`src/rtl/nn_stream_pkg.sv`:
```
// Shared types for the nn stream pipeline: beat flags, framer states and a width helper.
package nn_stream_pkg;

  typedef struct packed {
    logic sop;
    logic eof;
    logic sof;
    logic eop;
  } stream_flags_t;

  typedef enum logic {
    IDLE,
    ACTIVE
  } framer_state_t;

  function automatic int unsigned clog2_min1(input int unsigned n);
    return (n <= 1) ? 1 : $clog2(n);
  endfunction

endpackage

```
`src/rtl/nn_wrap_cnt.sv`:
```
// Modulo-MAX counter. clr restarts from zero in the same cycle, so clr together with inc
// loads the successor of zero.
module nn_wrap_cnt
  import nn_stream_pkg::*;
#(
  parameter int unsigned MAX   = 2,
  parameter int unsigned WIDTH = clog2_min1(MAX)
) (
  input  logic             clk,
  input  logic             reset_n,
  input  logic             inc,
  input  logic             clr,
  output logic [WIDTH-1:0] count,
  output logic             at_max
);

  logic [WIDTH-1:0] base;
  logic [WIDTH-1:0] count_nxt;

  always_comb begin
    base      = clr ? '0 : count;
    count_nxt = base;
    if (inc) begin
      count_nxt = (base == WIDTH'(MAX - 1)) ? '0 : base + WIDTH'(1);
    end
  end

  always_ff @(posedge clk or negedge reset_n) begin
    if (!reset_n) begin
      count <= '0;
    end else begin
      count <= count_nxt;
    end
  end

  assign at_max = (count == WIDTH'(MAX - 1));

endmodule

```
`src/rtl/nn_stream_framer.sv`:
```
// Frames a raw valid/frame-start beat stream into sop/eop/sof/eof beats, one cycle latency.
// Optional statistics (err_o, frame_cnt_o) are built when NN_FRAMER_STAT_EN is defined.
module nn_stream_framer
  import nn_stream_pkg::*;
#(
  parameter int unsigned DATA_WIDTH  = 8,
  parameter int unsigned STRING_LEN  = 7,
  parameter int unsigned STRING_NUM  = 7,
  parameter int unsigned CHANNEL_NUM = 1
) (
  input  logic                  clk,
  input  logic                  reset_n,
  input  logic [DATA_WIDTH-1:0] data_i,
  input  logic                  data_valid_i,
  input  logic                  frame_start_i,
  output logic [DATA_WIDTH-1:0] data_o,
  output logic                  data_valid_o,
  output logic                  sop_o,
  output logic                  eop_o,
  output logic                  sof_o,
  output logic                  eof_o
`ifdef NN_FRAMER_STAT_EN
  ,
  output logic                  err_o,
  output logic [15:0]           frame_cnt_o
`endif
);

  localparam int unsigned CH_W  = clog2_min1(CHANNEL_NUM);
  localparam int unsigned COL_W = clog2_min1(STRING_LEN);
  localparam int unsigned ROW_W = clog2_min1(STRING_NUM);

  framer_state_t state, state_nxt;
  stream_flags_t flags, flags_q;

  logic             start, accept;
  logic             ch_first, col_first, row_first;
  logic             ch_last, col_last, row_last;
  logic             ch_at_max, col_at_max, row_at_max;
  logic             col_inc, row_inc;
  logic [CH_W-1:0]  ch_cnt;
  logic [COL_W-1:0] col_cnt;
  logic [ROW_W-1:0] row_cnt;

  // A frame start forces the beat to position (0,0,0) regardless of the counters,
  // so first/last are evaluated against that position rather than the stored count.
  always_comb begin
    start     = data_valid_i && frame_start_i;
    accept    = data_valid_i && ((state == ACTIVE) || frame_start_i);
    ch_first  = start || (ch_cnt == '0);
    col_first = start || (col_cnt == '0);
    row_first = start || (row_cnt == '0);
    ch_last   = start ? (CHANNEL_NUM == 1) : ch_at_max;
    col_last  = start ? (STRING_LEN == 1) : col_at_max;
    row_last  = start ? (STRING_NUM == 1) : row_at_max;
    col_inc   = accept && ch_last;
    row_inc   = accept && ch_last && col_last;

    flags     = '0;
    flags.sop = ch_first && col_first;
    flags.eop = ch_last && col_last;
    flags.sof = flags.sop && row_first;
    flags.eof = flags.eop && row_last;

    state_nxt = state;
    if (accept) begin
      state_nxt = flags.eof ? IDLE : ACTIVE;
    end
  end

  always_ff @(posedge clk or negedge reset_n) begin
    if (!reset_n) begin
      state <= IDLE;
    end else begin
      state <= state_nxt;
    end
  end

  // The eof beat wraps every counter back to zero, so no explicit clear is needed there.
  nn_wrap_cnt #(.MAX(CHANNEL_NUM), .WIDTH(CH_W)) u_ch_cnt (
    .clk    (clk),
    .reset_n(reset_n),
    .inc    (accept),
    .clr    (start),
    .count  (ch_cnt),
    .at_max (ch_at_max)
  );

  nn_wrap_cnt #(.MAX(STRING_LEN), .WIDTH(COL_W)) u_col_cnt (
    .clk    (clk),
    .reset_n(reset_n),
    .inc    (col_inc),
    .clr    (start),
    .count  (col_cnt),
    .at_max (col_at_max)
  );

  nn_wrap_cnt #(.MAX(STRING_NUM), .WIDTH(ROW_W)) u_row_cnt (
    .clk    (clk),
    .reset_n(reset_n),
    .inc    (row_inc),
    .clr    (start),
    .count  (row_cnt),
    .at_max (row_at_max)
  );

  always_ff @(posedge clk or negedge reset_n) begin
    if (!reset_n) begin
      data_o       <= '0;
      data_valid_o <= 1'b0;
      flags_q      <= '0;
    end else begin
      data_valid_o <= accept;
      flags_q      <= accept ? flags : '0;
      if (accept) begin
        data_o <= data_i;
      end
    end
  end

  assign sop_o = flags_q.sop;
  assign eop_o = flags_q.eop;
  assign sof_o = flags_q.sof;
  assign eof_o = flags_q.eof;

`ifdef NN_FRAMER_STAT_EN
  always_ff @(posedge clk or negedge reset_n) begin
    if (!reset_n) begin
      err_o       <= 1'b0;
      frame_cnt_o <= '0;
    end else begin
      err_o <= start && (state == ACTIVE);
      if (eof_o) begin
        frame_cnt_o <= frame_cnt_o + 16'd1;
      end
    end
  end
`endif

endmodule

```
`config.mk`:
```
export PLATFORM = ihp-sg13g2
export DESIGN_NAME = nn_stream_framer
export DESIGN_NICKNAME = d
export VERILOG_FILES = /design/src/rtl/nn_stream_pkg.sv /design/src/rtl/nn_wrap_cnt.sv /design/src/rtl/nn_stream_framer.sv
export SDC_FILE = /design/constraint.sdc
export NUM_CORES = 1
export LEC_CHECK = 0
export ABC_AREA = 0
export BUFFER_PORTS_ARGS = -buffer_cell sg13g2_buf_2
export CAP_MARGIN = 20
export CORE_AREA = 35 35 98 101
export CTS_BUF_LIST = sg13g2_buf_8
export DETAILED_ROUTE_END_ITERATION = 12
export DIE_AREA = 0 0 133 136
export PLACE_DENSITY = 0.67
export SLEW_MARGIN = 10
export SYNTH_ARGS = -nofsm -noshare
export SYNTH_HDL_FRONTEND = slang
export SYNTH_HIERARCHICAL = 1
export SYNTH_SLANG_ARGS = --single-unit
export TNS_END_PERCENT = 20
```
`constraint.sdc`:
```
create_clock -name clk -period 3 [get_ports clk]
set_input_delay 0.15 -clock clk [delete_from_list [all_inputs] [get_ports clk]]
set_output_delay 0.15 -clock clk [all_outputs]
set_load 0.03 [all_outputs]
```
==> flow_summary.json, run 1 <==
{
  "rsz_0062_raised_after_global_routing": "false",
  "port_buffers": 24,
  "floorplan.rows": 16,
  "fin_max_slew_vios": 0,
  "floorplan.initialDensity": 0.431,
  "overflow": 0,
  "syn_area_per_cell_um2": 21.6,
  "fraction_of_synthesized_cell_area_taken_by_the_top_area_cell_type": 0.627,
  "max_slew_margin": 0.889,
  "grt_antenna_before_repair": 0,
  "crit_cells": 5,
  "fanout_violations": 0,
  "hpwlAfterDp_um": 2520,
  "result_of_the_run": "finished, final reports clean",
  "critical_path.n_buffers_inverters": 0,
  "yosys.area.top_type": "dfrbpq_1",
  "setup-tns-final_ns": 0,
  "detail_route.iter0.violations": 24,
  "max_fo_critical_path": 8,
  "antenna_left": 0,
  "cts_root_buffer": "buf_8",
  "cts_post_setup_buffers_inserted": 0,
  "cts_made_buffers": 5,
  "wl_metal2_um": 1340,
  "grt_first_pass_wirelength_um": 4560,
  "ir_drop_mv": 1.27,
  "cts_tree": "built",
  "synth_top_flop_cell": "dfrbpq_1",
  "fill_cells": 207,
  "cts_resized": 0,
  "ys_seq_area_frac": 0.627,
  "tightest_slew_ns": 0.279,
  "route.metal4.wl_um": 2,
  "postSynthNetCount": 88,
  "netlist-cell-type-count": 21,
  "yosysWarnings": 6,
  "fin_util": 0.530,
  "detailroute.via_count": 655,
  "synth.cell_area_um2": 1640,
  "dieArea_um2": 18100,
  "clock_network_latency_to_the_later_pin_of_the_worst_skew_pair_ns": 0.14,
  "max_clock_skew_ns": 0.00175,
  "critPathRequiredTime_ns": 3.01,
  "cts_max_path_buffers": 2,
  "area_growth_syn_to_layout_pct": 22.8,
  "post_drt_via_cell_ratio": 5.85,
  "final_min_period_over_clock_period": 0.372,
  "grt_pass1_vias": 709,
  "final_net_count": 123,
  "cp-start-kind": "flop",
  "clock-sinks": 21,
  "setup_viol_count_final": 0,
  "cts.hold.buffers_added": 0,
  "path_class": "flop to flop",
  "io-pin-count": 25,
  "min_delay_path_depth": 2,
  "power.leakage_nw": 125,
  "yosys_register_bits": 21,
  "path_delay_family": "simple AND/OR/NAND/NOR gates",
  "grt_max_degree": 9,
  "track_usage": 0.0246,
  "cts.reportedPaths.clkPinSlew_ns": 0.03,
  "max_clock_freq_mhz": 896,
  "power_per_cell_area_nw_per_um2": 336,
  "holdCritStartpoint": "data_i[2]",
  "remaining_drc_errors": 0,
  "crit_path_time_final_ns": 1.12,
  "well_tap_count": 0,
  "path_common_cell": "nand4_1",
  "dr.pass1.iters": 4,
  "final_layout_size_suffix_gt1_frac": 0.339,
  "timing.critical_path.slowest_stage_cell": "dfrbpq_1",
  "metal3WireLength_um": 1770,
  "netlist_instances": 76,
  "critPathMaxStageDelay_ns": 0.25,
  "die-height_um": 136,
  "gp_routability_congestion": 0.497,
  "worst_hold_path_type": "input port to flop",
  "cap_violations": 0,
  "die_outline_width_um": 133,
  "route.final.wire_length_um": 3100,
  "timing.critical_path.arrival_ns": 1.13,
  "num_antenna_cells": 0,
  "endpoint_kind": "flop",
  "routedWlPerCell_um": 27.7,
  "r2r-start": "u_col_cnt/count[2]",
  "yosys-top-cells-count": "dfrbpq_1, mux2_1, a21oi_1",
  "critPathLaunch": "u_col_cnt/count[2]",
  "top_signal_layer_used": "Metal4",
  "crit_chain": "and3_1 > nand4_1 > nor2_1 > nand4_1 > a21oi_1",
  "worst_reg_to_reg_cells": 5,
  "cts.htree.levels": 2,
  "coreArea_um2": 3800,
  "post_synth_main_area_contributors": "dfrbpq_1, mux2_1, a21oi_1",
  "timing_hold_violations_final": 0,
  "synth_most_common_cell": "dfrbpq_1"
}
-- worst reg2reg max path, delay by kind of cell, from the launching register on --
| family | cells | stage delay, ns |
|---|---|---|
| AO/OA/AOI/OAI | 1 | 0.09 |
| AND/OR/NAND/NOR | 4 | 0.64 |
| flip-flops | 1 | 0.25 |
-- report_power, final --
part	switching (W)	total, W	internal (W)
combinational	0.0000382	0.0000665	0.0000283
clock	0.0000694	0.000195	0.000126
sequential	0.0000132	0.000415	0.000402
total	0.000121	0.000677	0.000556
-- final timing paths --
path | to | slack (ns)
setup reg to reg | u_row_cnt/count[2] | 1.88
min in group asynchronous | data_valid_o | 0.21
max in group asynchronous | u_row_cnt/count[2] | 2.54
setup / recovery | u_row_cnt/count[2] | 1.88
hold / removal | data_o[2] | 0.20
hold reg to reg | u_ch_cnt/count | 0.31
-- registers in the layout, summed over array words and instances, names as in the netlist --
name / flops
sop_o: 1
data_o: 8
sof_o: 1
u_row_cnt/count: 3
u_ch_cnt/count: 1
eop_o: 1
u_col_cnt/count: 3
data_valid_o: 1
state: 1
eof_o: 1
-- placed cells by master (no fill, tap or decap) --
cell | netlist | routed
a21oi_1 | 7 | 7
a21oi_2 | 2 | 2
a22oi_1 | 1 | 1
and2_1 | 1 | 1
and3_1 | 2 | 2
buf_1 | 0 | 5
buf_2 | 0 | 24
buf_8 | 0 | 5
dfrbpq_1 | 21 | 21
inv_1 | 3 | 6
inv_4 | 5 | 5
mux2_1 | 8 | 8
nand2_1 | 6 | 6
nand2b_1 | 2 | 2
nand3_1 | 1 | 1
nand4_1 | 3 | 3
nor2_1 | 1 | 1
nor2b_1 | 1 | 1
nor3_1 | 4 | 4
nor3_2 | 1 | 1
nor4_2 | 1 | 1
o21ai_1 | 4 | 4
or3_1 | 1 | 1
-- cell type report --
class | instances | area [um2] | area share
inverters | 8 | 70.8 | 0.0351
flip-flops and latches | 21 | 1030 | 0.511
clock buffers | 5 | 118 | 0.0586
repair buffers | 29 | 254 | 0.126
clock inverters | 3 | 16.3 | 0.00811
multi-input cells | 46 | 526 | 0.261
-- stage by stage --
stage	setup slack [ns]	hold WS (ns)	cell area, um2	instances	power (W)
6_report	1.88	0.203	2010	112	0.000677
3_5_place_dp	1.89	0.305	1880	104	0.000486
5_1_grt	1.80	0.192	2010	112	0.000703
3_3_place_gp	1.93	0.304	1880	104	0.000484
4_1_cts	1.88	0.196	2010	112	0.000684
2_1_floorplan	2.01	0.247	1640	76	0.000456
-- metal layers --
layer,vias up,global-route usage
Metal5,-,0
Metal1,353,-
Metal4,0,0
Metal2,300,0.0456
Metal3,2,0.0516
-- kinds of logic (layout without fill, tap and decap cells) --
kind of cell,Yosys count,in the layout,synth area share
AOI/OAI and AO/OA,14,14,0.0852
buffers and inverters,9,45,0.0520
muxes,8,8,0.0885
DFF,21,21,0.627
and+or+nand+nor,24,24,0.147
Power figures use the tool's default switching activity.
==> run 2, diff against run 1 <==
Settings changed: PLACE_DENSITY 0.67 to 0.69.
Clock period 3 ns to 1 ns, I/O delays scaled along.
==> run 2 against run 1 <==
Net effect:
- count of clock-buffer cells in the layout is the same
- flip-flop and latch count is the same
- hold slack lost 0.096 ns
- utilization grew 0.91 points
- maximum frequency grew 18%
- clock power grew to 3.1 times the previous value
- largest cell class unchanged
- total power grew to 3.0 times the previous value
- via count grew 4.1%
==> flow_summary.json, run 2 (synthesis results as in run 1) <==
{
  "post_drt_via_cell_ratio": 5.88,
  "grt_pass1_vias": 743,
  "endpoint_kind": "flop",
  "detail_route.iter0.violations": 31,
  "max_clock_skew_ns": 0.00387,
  "hpwlAfterDp_um": 2510,
  "largest_register_ff_count": 8,
  "dpl.cell_count": 108,
  "clock-sinks": 21,
  "cts.htree.levels": 2,
  "antenna_left": 0,
  "critPathLaunch": "u_col_cnt/count[0]",
  "routedWlPerCell_um": 27.1,
  "final_layout_size_suffix_gt1_frac": 0.345,
  "floorplan.rows": 16,
  "rsz_0062_raised_after_global_routing": "false",
  "cp-start-kind": "flop",
  "well_tap_count": 0,
  "setup_viol_count_final": 0,
  "detailroute.via_count": 682,
  "final_net_count": 127,
  "fin_util": 0.539,
  "ir_drop_mv": 8.28,
  "cts_max_path_buffers": 2,
  "track_usage": 0.0247,
  "remaining_drc_errors": 0,
  "tightest_slew_ns": 0.190,
  "cts_post_setup_buffers_inserted": 0,
  "cts.reportedPaths.clkPinSlew_ns": 0.03,
  "timing_hold_violations_final": 0,
  "max_fo_critical_path": 6,
  "io-pin-count": 25,
  "overflow": 0,
  "cts_made_buffers": 5,
  "path_class": "flop to flop",
  "floorplan.initialDensity": 0.431,
  "die-height_um": 136,
  "gp_routability_congestion": 0.512,
  "fin_max_slew_vios": 0,
  "r2r-start": "u_col_cnt/count[0]",
  "fin_cells": 116,
  "final_area_um2": 2050,
  "cts_tree": "built",
  "worst_hold_path_type": "input port to flop",
  "final_min_period_over_clock_period": 0.946,
  "max_clock_freq_mhz": 1060,
  "setup-tns-final_ns": 0,
  "cts_root_buffer": "buf_8",
  "fill_cells": 215,
  "clock_network_latency_to_the_later_pin_of_the_worst_skew_pair_ns": 0.14,
  "route.final.wire_length_um": 3150,
  "fanout_violations": 0,
  "max_slew_margin": 0.924,
  "crit_path_time_final_ns": 0.946,
  "coreArea_um2": 3800,
  "port_buffers": 24,
  "dieArea_um2": 18100,
  "max_flop_register": "data_o",
  "die_outline_width_um": 133,
  "area_growth_syn_to_layout_pct": 24.9,
  "mostFrequentLayoutCells": "buf_2, dfrbpq_1, mux2_1, buf_1, a21oi_1",
  "dr.pass1.iters": 4,
  "power.leakage_nw": 121,
  "grt_first_pass_wirelength_um": 4700,
  "ff_latch_area_um2": 1030,
  "result_of_the_run": "finished, final reports clean",
  "grt_antenna_before_repair": 0,
  "timing.critical_path.arrival_ns": 0.96,
  "cap_violations": 0,
  "multi_input_comb_area_um2": 530,
  "final_common_cell": "buf_2",
  "reg2reg_setup_slack_ns": 0.05,
  "placed_area_um2": 1910,
  "grt_max_degree": 9,
  "power_per_cell_area_nw_per_um2": 1000,
  "top_regs": "data_o x8, u_col_cnt/count x3, u_row_cnt/count x3",
  "holdCritStartpoint": "data_i[0]",
  "num_antenna_cells": 0,
  "critPathRequiredTime_ns": 1.02
}
-- run 2: timing repair --
action,4_1_cts,5_1_grt
resized for setup,0,1
endpoints found under the setup margin,0,4
endpoints found under the hold margin,0,0
hold buffers,0,0
-- run 2: stage by stage --
| step | power [W] | setup WS, ns | hold slack (ns) |
|---|---|---|---|
| floorplan | 0.00137 | 0.0110 | 0.147 |
| global placement | 0.00146 | 0.0657 | 0.246 |
| detailed placement | 0.00146 | 0.00487 | 0.247 |
| CTS | 0.00207 | 0.00349 | 0.102 |
| global route | 0.00212 | 0.00166 | 0.0996 |
| finish | 0.00205 | 0.0538 | 0.107 |
-- run 2: critical path: stages (launching register included) --
cell and delay (ns):
dfrbpq_1 0.19, inv_4 0.03, and3_1 0.11, nand4_1 0.12, nor2_2 0.14, nand4_1 0.13, a21oi_1 0.09
-- run 2: report_power, final --
part	internal (W)	switching, W
Sequential	0.00121	0.0000211
Clock	0.000377	0.000223
Combinational	0.0000918	0.000134
Total	0.00168	0.000378
-- run 2: layout make-up --
class	instances	share of cell area
flip-flops and latches	21	0.502
multi-input cells	46	0.259
clock inverters	3	0.00797
repair buffers	33	0.139
inverters	8	0.0345
clock buffers	5	0.0576
-- run 2: routing by layer --
metal / vias to the layer above / global-route usage / routed length [um]
Metal1: 363 / - / -
Metal2: 315 / 0.0482 / 1340
Metal3: 4 / 0.0500 / 1780
Metal4: 0 / 0 / 23
Metal5: - / 0 / 0
-- run 2: path summary, 6_finish.rpt --
path | endpoint | cells after the start
min reg2reg | u_ch_cnt/count | 2
min | data_o[0] | 2
min in group asynchronous | u_row_cnt/count[1] | 1
max reg2reg | u_row_cnt/count[2] | 6
max | u_row_cnt/count[2] | 6
max in group asynchronous | data_o[7] | 2
==> run 3, diff against run 2 <==
Settings changed: CELL_PAD_IN_SITES_DETAIL_PLACEMENT from default to 1, CELL_PAD_IN_SITES_GLOBAL_PLACEMENT from default to 2, CORE_AREA 35 35 98 101 to default, CORE_MARGIN from default to 35, CORE_UTILIZATION from default to 33, DIE_AREA 0 0 133 136 to default, PLACE_DENSITY 0.69 to default, PLACE_DENSITY_LB_ADDON from default to 0.1.
==> run 3 against run 2 <==
Net effect:
- setup slack got worse by 0.021 ns
- critical endpoint unchanged
- sequential power is essentially flat
- utilization is 8.0 points lower
- combinational power barely moved
- global-route usage decreased by 0.057 points
- sequential share of layout area is 0.31 points lower
- hold slack got worse by 0.0040 ns
- cell area increased by 0.80%
- register-to-register slack got worse by 0.02 ns
- cell count is 1.7% higher
- non-clock buffer count is 2 higher
- count of clock-buffer cells in the layout did not move
==> flow_summary.json, run 3 (synthesis results as in run 1) <==
{
  "result_of_the_run": "finished, final reports clean",
  "fin_max_slew_vios": 0,
  "grt_pass1_vias": 734,
  "cts_root_buffer": "buf_8",
  "crit_chain": "inv_4 > and3_1 > nand4_1 > nor2_2 > nand4_1 > a21oi_1",
  "hpwlAfterDp_um": 2740,
  "io-pin-count": 25,
  "max_fo_critical_path": 6,
  "clock_network_latency_to_the_later_pin_of_the_worst_skew_pair_ns": 0.14,
  "post_drt_via_cell_ratio": 5.70,
  "port_buffers": 24,
  "cts.htree.levels": 2,
  "cp-start-kind": "flop",
  "max_flop_register": "data_o",
  "setup_viol_count_final": 0,
  "track_usage": 0.0241,
  "critPathMaxStageDelay_ns": 0.19,
  "cts_max_path_buffers": 2,
  "num_antenna_cells": 0,
  "routedWlPerCell_um": 29.1,
  "tightest_slew_ns": 0.216,
  "die_outline_width_um": 141,
  "fin_worst_hold_slack_ns": 0.103,
  "final_net_count": 129,
  "critPathRequiredTime_ns": 1.01,
  "antenna_left": 0,
  "fin_ws_ns": 0.0328,
  "endpoint_kind": "flop",
  "detail_route.iter0.violations": 30,
  "timing.critical_path.slowest_stage_cell": "dfrbpq_2",
  "crit_cells": 6,
  "area_growth_syn_to_layout_pct": 25.9,
  "pwr-share-seq": 0.600,
  "critical_path.n_buffers_inverters": 1,
  "rsz_0062_raised_after_global_routing": "true",
  "power.internal_w": 0.00168,
  "floorplan.rows": 17,
  "final_layout_size_suffix_gt1_frac": 0.347,
  "die-height_um": 141,
  "largest_register_ff_count": 8,
  "fanout_violations": 0,
  "cts.reportedPaths.clkPinSlew_ns": 0.03,
  "dp_slack_ns": -0.0315,
  "final_common_cell": "buf_2",
  "clock-sinks": 21,
  "path_delay_family": "simple AND/OR/NAND/NOR gates",
  "final_min_period_over_clock_period": 0.967,
  "path_class": "flop to flop",
  "coreArea_um2": 4500,
  "remaining_drc_errors": 0,
  "path_common_cell": "nand4_1",
  "worst_hold_path_type": "input port to flop",
  "overflow": 0,
  "mostFrequentLayoutCells": "buf_2, dfrbpq_1, buf_1, mux2_1, a21oi_1",
  "critPathCapture": "u_row_cnt/count[2]",
  "reg2reg_setup_slack_ns": 0.03,
  "top_regs": "data_o x8, u_col_cnt/count x3, u_row_cnt/count x3",
  "worst_reg_to_reg_cells": 6,
  "max_slew_margin": 0.914,
  "timing.critical_path.arrival_ns": 0.98,
  "clock_power_share": 0.288,
  "reg2reg_to": "u_row_cnt/count[2]",
  "max_clock_skew_ns": 0.00161,
  "timing_hold_violations_final": 0,
  "well_tap_count": 0,
  "dieArea_um2": 19700,
  "cts_tree": "built",
  "floorplan.initialDensity": 0.364,
  "r2r-start": "u_col_cnt/count[0]",
  "crit_path_time_final_ns": 0.967,
  "fill_cells": 304,
  "grt_first_pass_wirelength_um": 5040,
  "ir_drop_mv": 4.95,
  "power.leakage_nw": 154,
  "power.switching_w": 0.000369,
  "route.final.wire_length_um": 3430,
  "max_clock_freq_mhz": 1030,
  "grt_antenna_before_repair": 0,
  "cts_made_buffers": 5,
  "power_per_cell_area_nw_per_um2": 992,
  "critPathLaunch": "u_col_cnt/count[0]",
  "cap_violations": 0,
  "gp_routability_congestion": 0.501,
  "dr.pass1.iters": 2,
  "detailroute.via_count": 673,
  "grt_max_degree": 9,
  "cts.hold.buffers_added": 0,
  "power_switching_share": 0.180,
  "power.combinational.fraction": 0.112
}
[run 3: worst min-delay path by stage]
stage / from / to / slack [ns] / cells after the start
CTS: data_i[5] / data_o[5] / 0.1 / 2
finish: data_i[5] / data_o[5] / 0.10 / 2
floorplan: reset_n / data_o[0] / 0.15 / 0
detailed placement: data_i[5] / data_o[5] / 0.25 / 2
global placement: data_i[7] / data_o[7] / 0.24 / 2
global route: data_i[5] / data_o[5] / 0.1 / 2
[run 3: area by class of cell]
| type | instances | area, um2 | share of cell area |
|---|---|---|---|
| clock inverter | 3 | 16.3 | 0.00791 |
| sequential | 21 | 1030 | 0.499 |
| multi-input combinational | 46 | 530 | 0.257 |
| timing repair buffer | 35 | 299 | 0.145 |
| clock buffer | 5 | 118 | 0.0571 |
| inverter | 8 | 70.8 | 0.0343 |
[run 3: worst register-to-register path, delay by kind of cell (launching register included)]
| family | cells | stage delay (ns) |
|---|---|---|
| buffers and inverters | 1 | 0.03 |
| flip-flops | 1 | 0.19 |
| AND/OR/NAND/NOR | 4 | 0.52 |
| AO/OA/AOI/OAI | 1 | 0.10 |
[run 3: repair_timing]
action                                  in CTS  in global routing
endpoints found under the setup margin       3                  3
setup buffers                                0                  3
resized for setup                            1                  1
pin swaps                                    0                  4
[run 3: routing by layer]
metal | wire length, um | share of wire | up-vias | global-route usage
Metal1 | - | - | 365 | -
Metal4 | 17 | 0.0050 | 0 | 0
Metal5 | 0 | 0 | - | 0
Metal2 | 1880 | 0.55 | 306 | 0.0580
Metal3 | 1530 | 0.45 | 2 | 0.0402
[run 3: metrics by stage]
step	std cells	power, W	util	instance area, um2	setup TNS, ns
finish	118	0.00205	0.459	2060	0
global route	118	0.00213	0.459	2060	-0.153
CTS	115	0.00207	0.453	2040	0
detailed placement	107	0.00147	0.423	1900	-0.0600
global placement	107	0.00146	0.423	1900	0
floorplan	76	0.00137	-	1640	0
[run 3: power by group through the flow]
| stage | sequential [W] | combinational, W | clock [W] |
|---|---|---|---|
| after floorplan | 0.00129 | 0.0000743 | 0 |
| after global placement | 0.00123 | 0.000229 | 0 |
| after detailed placement | 0.00124 | 0.000233 | 0 |
| after CTS | 0.00123 | 0.000234 | 0.000607 |
| after global routing | 0.00123 | 0.000253 | 0.000639 |
| final | 0.00123 | 0.000229 | 0.000590 |
